$ cat config.mk
export PLATFORM = asap7
export DESIGN_NAME = i2c_cfg_sequencer
export DESIGN_NICKNAME = d
export VERILOG_FILES = /design/src/rtl/cfg_seq_pkg.sv /design/src/rtl/i2c_cfg_sequencer.sv
export SDC_FILE = /design/constraint.sdc
export NUM_CORES = 1
export LEC_CHECK = 0
export BUFFER_PORTS_ARGS = -buffer_cell BUFx2_ASAP7_75t_R
export CAP_MARGIN = 15
export CORE_MARGIN = 1.5
export CORE_UTILIZATION = 37
export CORNER = WC
export CTS_BUF_LIST = BUFx16f_ASAP7_75t_R
export CTS_CLUSTER_SIZE = 24
export DETAILED_ROUTE_END_ITERATION = 6
export PLACE_DENSITY = 0.72
export SLEW_MARGIN = 0
export SYNTH_ARGS = -nofsm -noshare
export SYNTH_HDL_FRONTEND = slang
export SYNTH_SLANG_ARGS = --single-unit
$ cat constraint.sdc
# times in ps, capacitances in fF
create_clock -name clk -period 670 [get_ports clk]
set_clock_uncertainty 20 [all_clocks]
set_input_delay 67 -clock clk [delete_from_list [all_inputs] [get_ports clk]]
set_output_delay 67 -clock clk [all_outputs]
set_load 1 [all_outputs]
$ cat src/rtl/cfg_seq_pkg.sv
// rtl/cfg_seq_pkg.sv - shared state encoding and LUT entry field positions for the config sequencer
package cfg_seq_pkg;

   typedef enum logic [3:0] {
      S_IDLE   = 4'd0,
      S_PWRUP  = 4'd1,
      S_FETCH  = 4'd2,
      S_ISSUE  = 4'd3,
      S_WAIT   = 4'd4,
      S_SETTLE = 4'd5,
      S_NEXT   = 4'd6,
      S_DONE   = 4'd7,
      S_ERROR  = 4'd8
   } state_t;

   // LUT entry layout: {reg_addr[15:0], reg_data[7:0]}
   localparam int ADDR_MSB = 23;
   localparam int ADDR_LSB = 8;
   localparam int DATA_MSB = 7;

endpackage

$ cat src/rtl/i2c_cfg_sequencer.sv
// rtl/i2c_cfg_sequencer.sv - walks a sensor config LUT and issues 16-bit-address register writes
// Power-up wait, post-soft-reset settle delay and per-entry NACK retry live in one FSM.
module i2c_cfg_sequencer
   import cfg_seq_pkg::*;
#(
   parameter int          CLK_FREQ     = 25_000_000,
   parameter logic [23:0] PWRUP_CYCLES = 24'(CLK_FREQ / 50),
   parameter logic [8:0]  RST_IDX      = 9'd1,
   parameter logic [23:0] RST_CYCLES   = 24'(CLK_FREQ / 200),
   parameter logic [2:0]  MAX_RETRY    = 3'd3
) (
   input  logic        clk,
   input  logic        rst,
   input  logic        start,
   output logic [8:0]  lut_index,
   input  logic [23:0] lut_data,
   input  logic [8:0]  lut_size,
   output logic        wr_valid,
   input  logic        wr_ready,
   output logic [15:0] wr_addr,
   output logic [7:0]  wr_data,
   input  logic        wr_done,
   input  logic        wr_nack,
   output logic        busy,
   output logic        cfg_done,
   output logic        cfg_err,
   output logic [8:0]  err_index
);

   state_t      state;
   state_t      state_nx;
   logic [8:0]  size;
   logic [2:0]  retry;
   logic [23:0] cnt;
   logic [23:0] cnt_term;
   logic        cnt_hit;
   logic        last_entry;

   // One delay counter serves both PWRUP and SETTLE; only the terminal count differs.
   assign cnt_term   = (state == S_SETTLE) ? RST_CYCLES : PWRUP_CYCLES;
   assign cnt_hit    = (cnt + 24'd1) >= cnt_term;
   assign last_entry = (lut_index == size - 9'd1);

   assign wr_valid = (state == S_ISSUE);
   assign cfg_done = (state == S_DONE);
   assign cfg_err  = (state == S_ERROR);
   assign busy     = (state != S_IDLE) && (state != S_DONE) && (state != S_ERROR);

   always_comb begin
      state_nx = state;
      case (state)
         S_IDLE, S_DONE, S_ERROR: begin
            if (start) state_nx = (lut_size == 9'd0) ? S_DONE : S_PWRUP;
         end
         S_PWRUP:  if (cnt_hit) state_nx = S_FETCH;
         S_FETCH:  state_nx = S_ISSUE;
         S_ISSUE:  if (wr_ready) state_nx = S_WAIT;
         S_WAIT: begin
            if (wr_done) begin
               if (!wr_nack)               state_nx = (lut_index == RST_IDX) ? S_SETTLE : S_NEXT;
               else if (retry < MAX_RETRY) state_nx = S_ISSUE;
               else                        state_nx = S_ERROR;
            end
         end
         S_SETTLE: if (cnt_hit) state_nx = S_NEXT;
         S_NEXT:   state_nx = last_entry ? S_DONE : S_FETCH;
         default:  state_nx = S_IDLE;
      endcase
   end

   always_ff @(posedge clk) begin
      if (rst) begin
         state     <= S_IDLE;
         size      <= '0;
         lut_index <= '0;
         retry     <= '0;
         cnt       <= '0;
         wr_addr   <= '0;
         wr_data   <= '0;
         err_index <= '0;
      end else begin
         state <= state_nx;
         cnt   <= (state_nx != state) ? 24'd0 : cnt + 24'd1;
         case (state)
            S_IDLE, S_DONE, S_ERROR: begin
               if (start) begin
                  size      <= lut_size;
                  lut_index <= '0;
                  retry     <= '0;
                  err_index <= '0;
               end
            end
            S_FETCH: begin
               wr_addr <= lut_data[ADDR_MSB:ADDR_LSB];
               wr_data <= lut_data[DATA_MSB:0];
            end
            S_WAIT: begin
               if (wr_done && wr_nack) begin
                  if (retry < MAX_RETRY) retry     <= retry + 3'd1;
                  else                   err_index <= lut_index;
               end
            end
            S_NEXT: begin
               retry <= '0;
               if (!last_entry) lut_index <= lut_index + 9'd1;
            end
            default: ;
         endcase
      end
   end

endmodule

# Yosys cells after proc, flatten, opt, wreduce, memory -nomap -nowiden
# Cells that the tools add are included.
totals:
  register_bits: 82
  input_bits: 39
  out_inout_bits: 46
  wordCells: 69
classes:
  n_addsub: 4
  magnitude_cmp: 2
  n_eq_ne: 18
  muxes: 22
  n_reduce_logical: 15
ops:
  columns: ["operator", "n"]
  rows:
  - ["$mux 9", 4]
  - ["$pmux 9 s2", 2]
  - ["$mux 4", 7]
  - ["$pmux 4 s7", 1]
  - ["$add 24x1->24 const B", 1]
  - ["$ge 24x19->1", 1]
  - ["$mux 19", 1]
  - ["$eq 4x3->1 const B", 4]
  - ["$mux 3", 5]
  - ["$ne 2x2->1 const B", 5]
  - ["$add 9x1->9 const B", 1]
  - ["$eq 9x1->1 const B", 1]
  - ["$eq 9x9->1", 1]
  - ["$logic_not 9->1", 1]
  - ["$pmux 3 s3", 1]
  - ["$sub 9x1->9 const B", 1]
  - ["$eq 4x2->1 const B", 2]
  - ["$reduce_and 4->1", 2]
  - ["$eq 4x1->1 const B", 1]
  - ["$eq 4x4->1 const B", 1]
  - ["$logic_not 4->1", 1]
  - ["$ne 4x3->1 const B", 1]
  - ["$ne 4x4->1", 1]
  - ["$ne 4x4->1 const B", 1]
  - ["11 further kinds", 14]

# Depth between registers and ports, before layout
depth:
  word_depth: 7
  mapped_depth: 11
  mapped_depth_nobuf: 9

# Least setup slack after synthesis
# OpenSTA, ideal clock, no wires.
synth_timing:
  path_kind: "reg2reg"
  startpoint: "register cnt[0]"
  endpoint: "register cnt[10]"
  setup_ps: 30.0
  arrival_time_ps: 643.0
  required_ps: 620.0
  slack_ps: -23.0
  path_stages_with_launch: 12
  n_path_buf: 2
  period_less_slack_ps: 693.0
  path_cell_list: "DFFHQNx1 OR4x1 BUFx3 OR3x1 OR4x1 OR2x2 AND4x1 OAI22x1 AO221x1 XNOR2x2 BUFx6f AND4x2"
synth_between:
  elab_chain_cells: 6
  word_cells_on_any_way: 7
  classes_between: "1 x add/sub; 1 x order compare; 1 x eq/ne; 3 x mux; 1 x reduce/logical"
synth_lines:
  columns: ["item", "line_no", "text"]
  rows:
  - ["from (decl)", "i2c_cfg_sequencer.sv:34", "logic [23:0] cnt;"]
  - ["from (signal assigned)", "i2c_cfg_sequencer.sv:83", "cnt <= (state_nx != state) ? 24'd0 : cnt + 24'd1;"]
  - ["$add 24x1->24 (*)", "i2c_cfg_sequencer.sv:41, i2c_cfg_sequencer.sv:83", null]
  - ["$ge 24x19->1", "i2c_cfg_sequencer.sv:41", "assign cnt_hit = (cnt + 24'd1) >= cnt_term;"]
  - ["$mux 4, on equally long branches", "i2c_cfg_sequencer.sv:65, i2c_cfg_sequencer.sv:55", null]
  - ["$pmux 4 s7", "i2c_cfg_sequencer.sv:51", "case (state)"]
  - ["$ne 4x4->1", "i2c_cfg_sequencer.sv:83", null]
  - ["$reduce_or 2->1 (no line)", null, null]
# Every way passes the cells marked *; elsewhere a longest branch is shown, timed or not.
# A chain may end at the register's enable or synchronous reset.

# Final worst setup path
layout_timing:
  startpoint: "register cnt[0]"
  endpoint: "register cnt[18]"
# Same word-level chain as after synthesis.

==> results_dict.tcl <==
set metrics [dict create \
    synth_fp_nets 581 \
    crit_chain "OR4x1 > OR3x1 > OA211x2 > OA211x2 > AO32x1 > AO21x1 > BUFx3 > AO211x2 > AOI21x1 > BUFx6f > AND4x2" \
    syn2layout_area_growth_pct 19.0 \
    fin_crit_sh_pct 98.9 \
    clock-sinks 82 \
    ys_types 32 \
    synth_cells 542 \
    overflow 0 \
    max_cap_violations 0 \
    synth_compound_area_share_pct 19.3 \
    drive_gt1_share_pct 47.7 \
    cts_tree "done" \
    path_max_fanout 24 \
    dr.first_iter.drc_count 154 \
    cp.required_ps 694 \
    worstPathArrival_ps 686 \
    status "completed" \
    dp.cells 719 \
    yosys.area_share.simple_pct 28.4 \
    io_buffers 84 \
    viasPerCell 6.74 \
    dp_hpwl_um 1060 \
    cpPeakStageDelay_ps 84 \
    die_y_um 16.5 \
    post-route-min-period_ps 663 \
    netlist_area_um2 66.9 \
    crit_slowest_cell "OR4x1" \
    p_leak_nw 1140 \
    setup-tns-final_ps 0 \
    ir_drop_mv 1.34 \
    cp-start-kind "flop" \
    firstDrtPassIters 3 \
    fmax_mhz 1510 \
    min_path_type "input port to flop" \
    synth.ff_latch_count 82 \
    synth_area_leaders "DFFHQNx1, OA211x2, BUFx2" \
    ctsHoldBuffers 0 \
    h-tree-depth 3 \
    slew_viol_final 0 \
    cts_buffers 9 \
    die-area_um2 271 \
    synth-xor-area-share_pct 5.75 \
    synth_top_area_share_pct 35.7 \
    gp_congestion 0.527 \
    instances_no_fill 735 \
    path_class "flop to flop" \
    wl_per_cell_um 1.86 \
    drc 0 \
    setup_viol 0 \
    num_rows 49 \
    rsz0062_at_grt "yes" \
    core_area_um2 177 \
    drt_wl_total_um 1370 \
    grt_max_degree 50 \
    fillers 855 \
    p_per_area_mw_per_mm2 3540 \
    hold_viol 0 \
    maxSlewHeadroom_pct 24.5 \
    finalPower_w 0.000282 \
    cpMostUsedCell "OA211x2" \
    start_util_pct 37.8 \
    synth_area_leader_cell "DFFHQNx1" \
    antennaDiodeCount 0 \
    final_util_pct 45.0 \
    clk_pin_slew_ps 17 \
    ant_nets 0 \
    grt_pass1_vias 4654 \
    yosys_warnings 1 \
    clock-root-buffer "BUFx16f" \
    avgSynthCellArea_um2 0.124 \
    clk_path_buf_depth 2 \
    grt_first_pass_wirelength_um 2180 \
    top_level_ports 85 \
    insertion_delay_ps 67 \
    grt_usage_pct 6.15 \
    synth_comb_area_leader "simple AND/OR/NAND/NOR gates" \
    ys_seq_area_share_pct 35.7 \
    synth_fa_ha_area_share_pct 0 \
    end_kind "flop" \
    die_w_um 16.5 \
    nets 672 \
    num_vias 4952 \
    tightest_slew_ps 242 \
]
## through the flow
step / setup WS [ps] / cell area [um2] / hold WS [ps]
2_1_floorplan: -18.0 / 67.2 / 79.5
3_3_place_gp: 10.4 / 75.8 / 82.5
3_5_place_dp: 0.393 / 75.8 / 85.9
4_1_cts: 2.37 / 79.6 / 27.9
5_1_grt: -12.3 / 79.7 / 29.9
6_report: 7.27 / 79.7 / 27.9
## cell usage in the layout, fill, tap and decap left out, types with 4 or more instances in the layout
master      n
OAI21x1     9
OR3x1      24
BUFx6f      4
OR2x2      34
BUFx2     133
AND4x2      7
NOR3x1      4
XNOR2x2    17
NAND2x1    25
NOR2x1     13
AOI21x1    14
OA21x2     19
XOR2x2      7
OA211x2    41
AND3x1     30
BUFx16f    11
OR4x1      15
INVx1      62
AND2x2     23
AO21x1     17
AND4x1     18
DFFHQNx1   82
## area by class of cell
type	instances	area, um2	area share, %
clock buffers	11	3.53	4.43
clock inverters	4	0.248	0.311
well taps	98	2.86	3.59
repair buffers	138	10.4	13.0
flip-flops and latches	82	23.9	30.0
multi-input cells	339	36.0	45.2
inverters	63	2.78	3.49
## worst paths after layout
| path | start | end | slack [ps] | depth (start not counted) |
|---|---|---|---|---|
| setup / recovery | cnt[0] | cnt[18] | 7 | 11 |
| hold / removal | rst | lut_index[7] | 28 | 2 |
| setup reg to reg | cnt[0] | cnt[18] | 7 | 11 |
| hold reg to reg | cnt[22] | cnt[22] | 85 | 2 |
## synth_stat cells (all sizes together)
library cell and number:
OAI22 1, AO211 1, OR2 34, XNOR2 17, AOI221 1, NOR3 4
AND4 25, AO32 3, AO21 17, DFFHQN 82, OA211 41, AOI21 14
INV 63, OR5 3, OR4 15, AND2 23, NAND3 3, AND3 30
XOR2 7, BUF 58, OAI21 9, AND5 3, OA21 19, OR3 24
NOR2 13, NAND2 25, AO221 3, AOI211 3, AO22 1
## registers in the layout (all words and copies together) (netlist names)
name	count
err_index	9
size	9
wr_addr	16
retry	3
lut_index	9
state	4
cnt	24
wr_data	8
## routing by layer
metal | part of all wire, % | wire length, um | global-route usage (%) | vias up
M1 | - | - | - | 2022
M2 | 39 | 530 | 13.9 | 2623
M3 | 47 | 642 | 11.8 | 231
M4 | 8.0 | 109 | 1.80 | 76
M5 | 6.1 | 83 | 2.47 | 0
M6 | 0 | 0 | 0 | 0
M7 | 0 | 0 | 0 | -
## what timing repair did
| item | in CTS | in global routing |
|---|---|---|
| setup buffers | 0 | 1 |
| gates resized for setup | 0 | 1 |
| setup endpoints to repair | 0 | 24 |
## critical path, delay by kind of cell, from the launching register on
kind | cells | cell delay (ps)
AOI/OAI and AO/OA | 6 | 252
and+or+nand+nor | 3 | 209
DFF | 1 | 79
buffers and inverters | 2 | 72
## power by group
group / internal, W / switching (W)
sequential: 0.000118 / 0.00000197
clock: 0.0000892 / 0.0000469
combinational: 0.0000129 / 0.0000127
## cell families (layout without fill, tap and decap cells)
family	count (synthesis)	count (layout)
simple gates	202	202
compound gates	113	113
buf+inv	121	216
xor+xnor	24	24
flops	82	82
(Power assumes the default switching activity.)
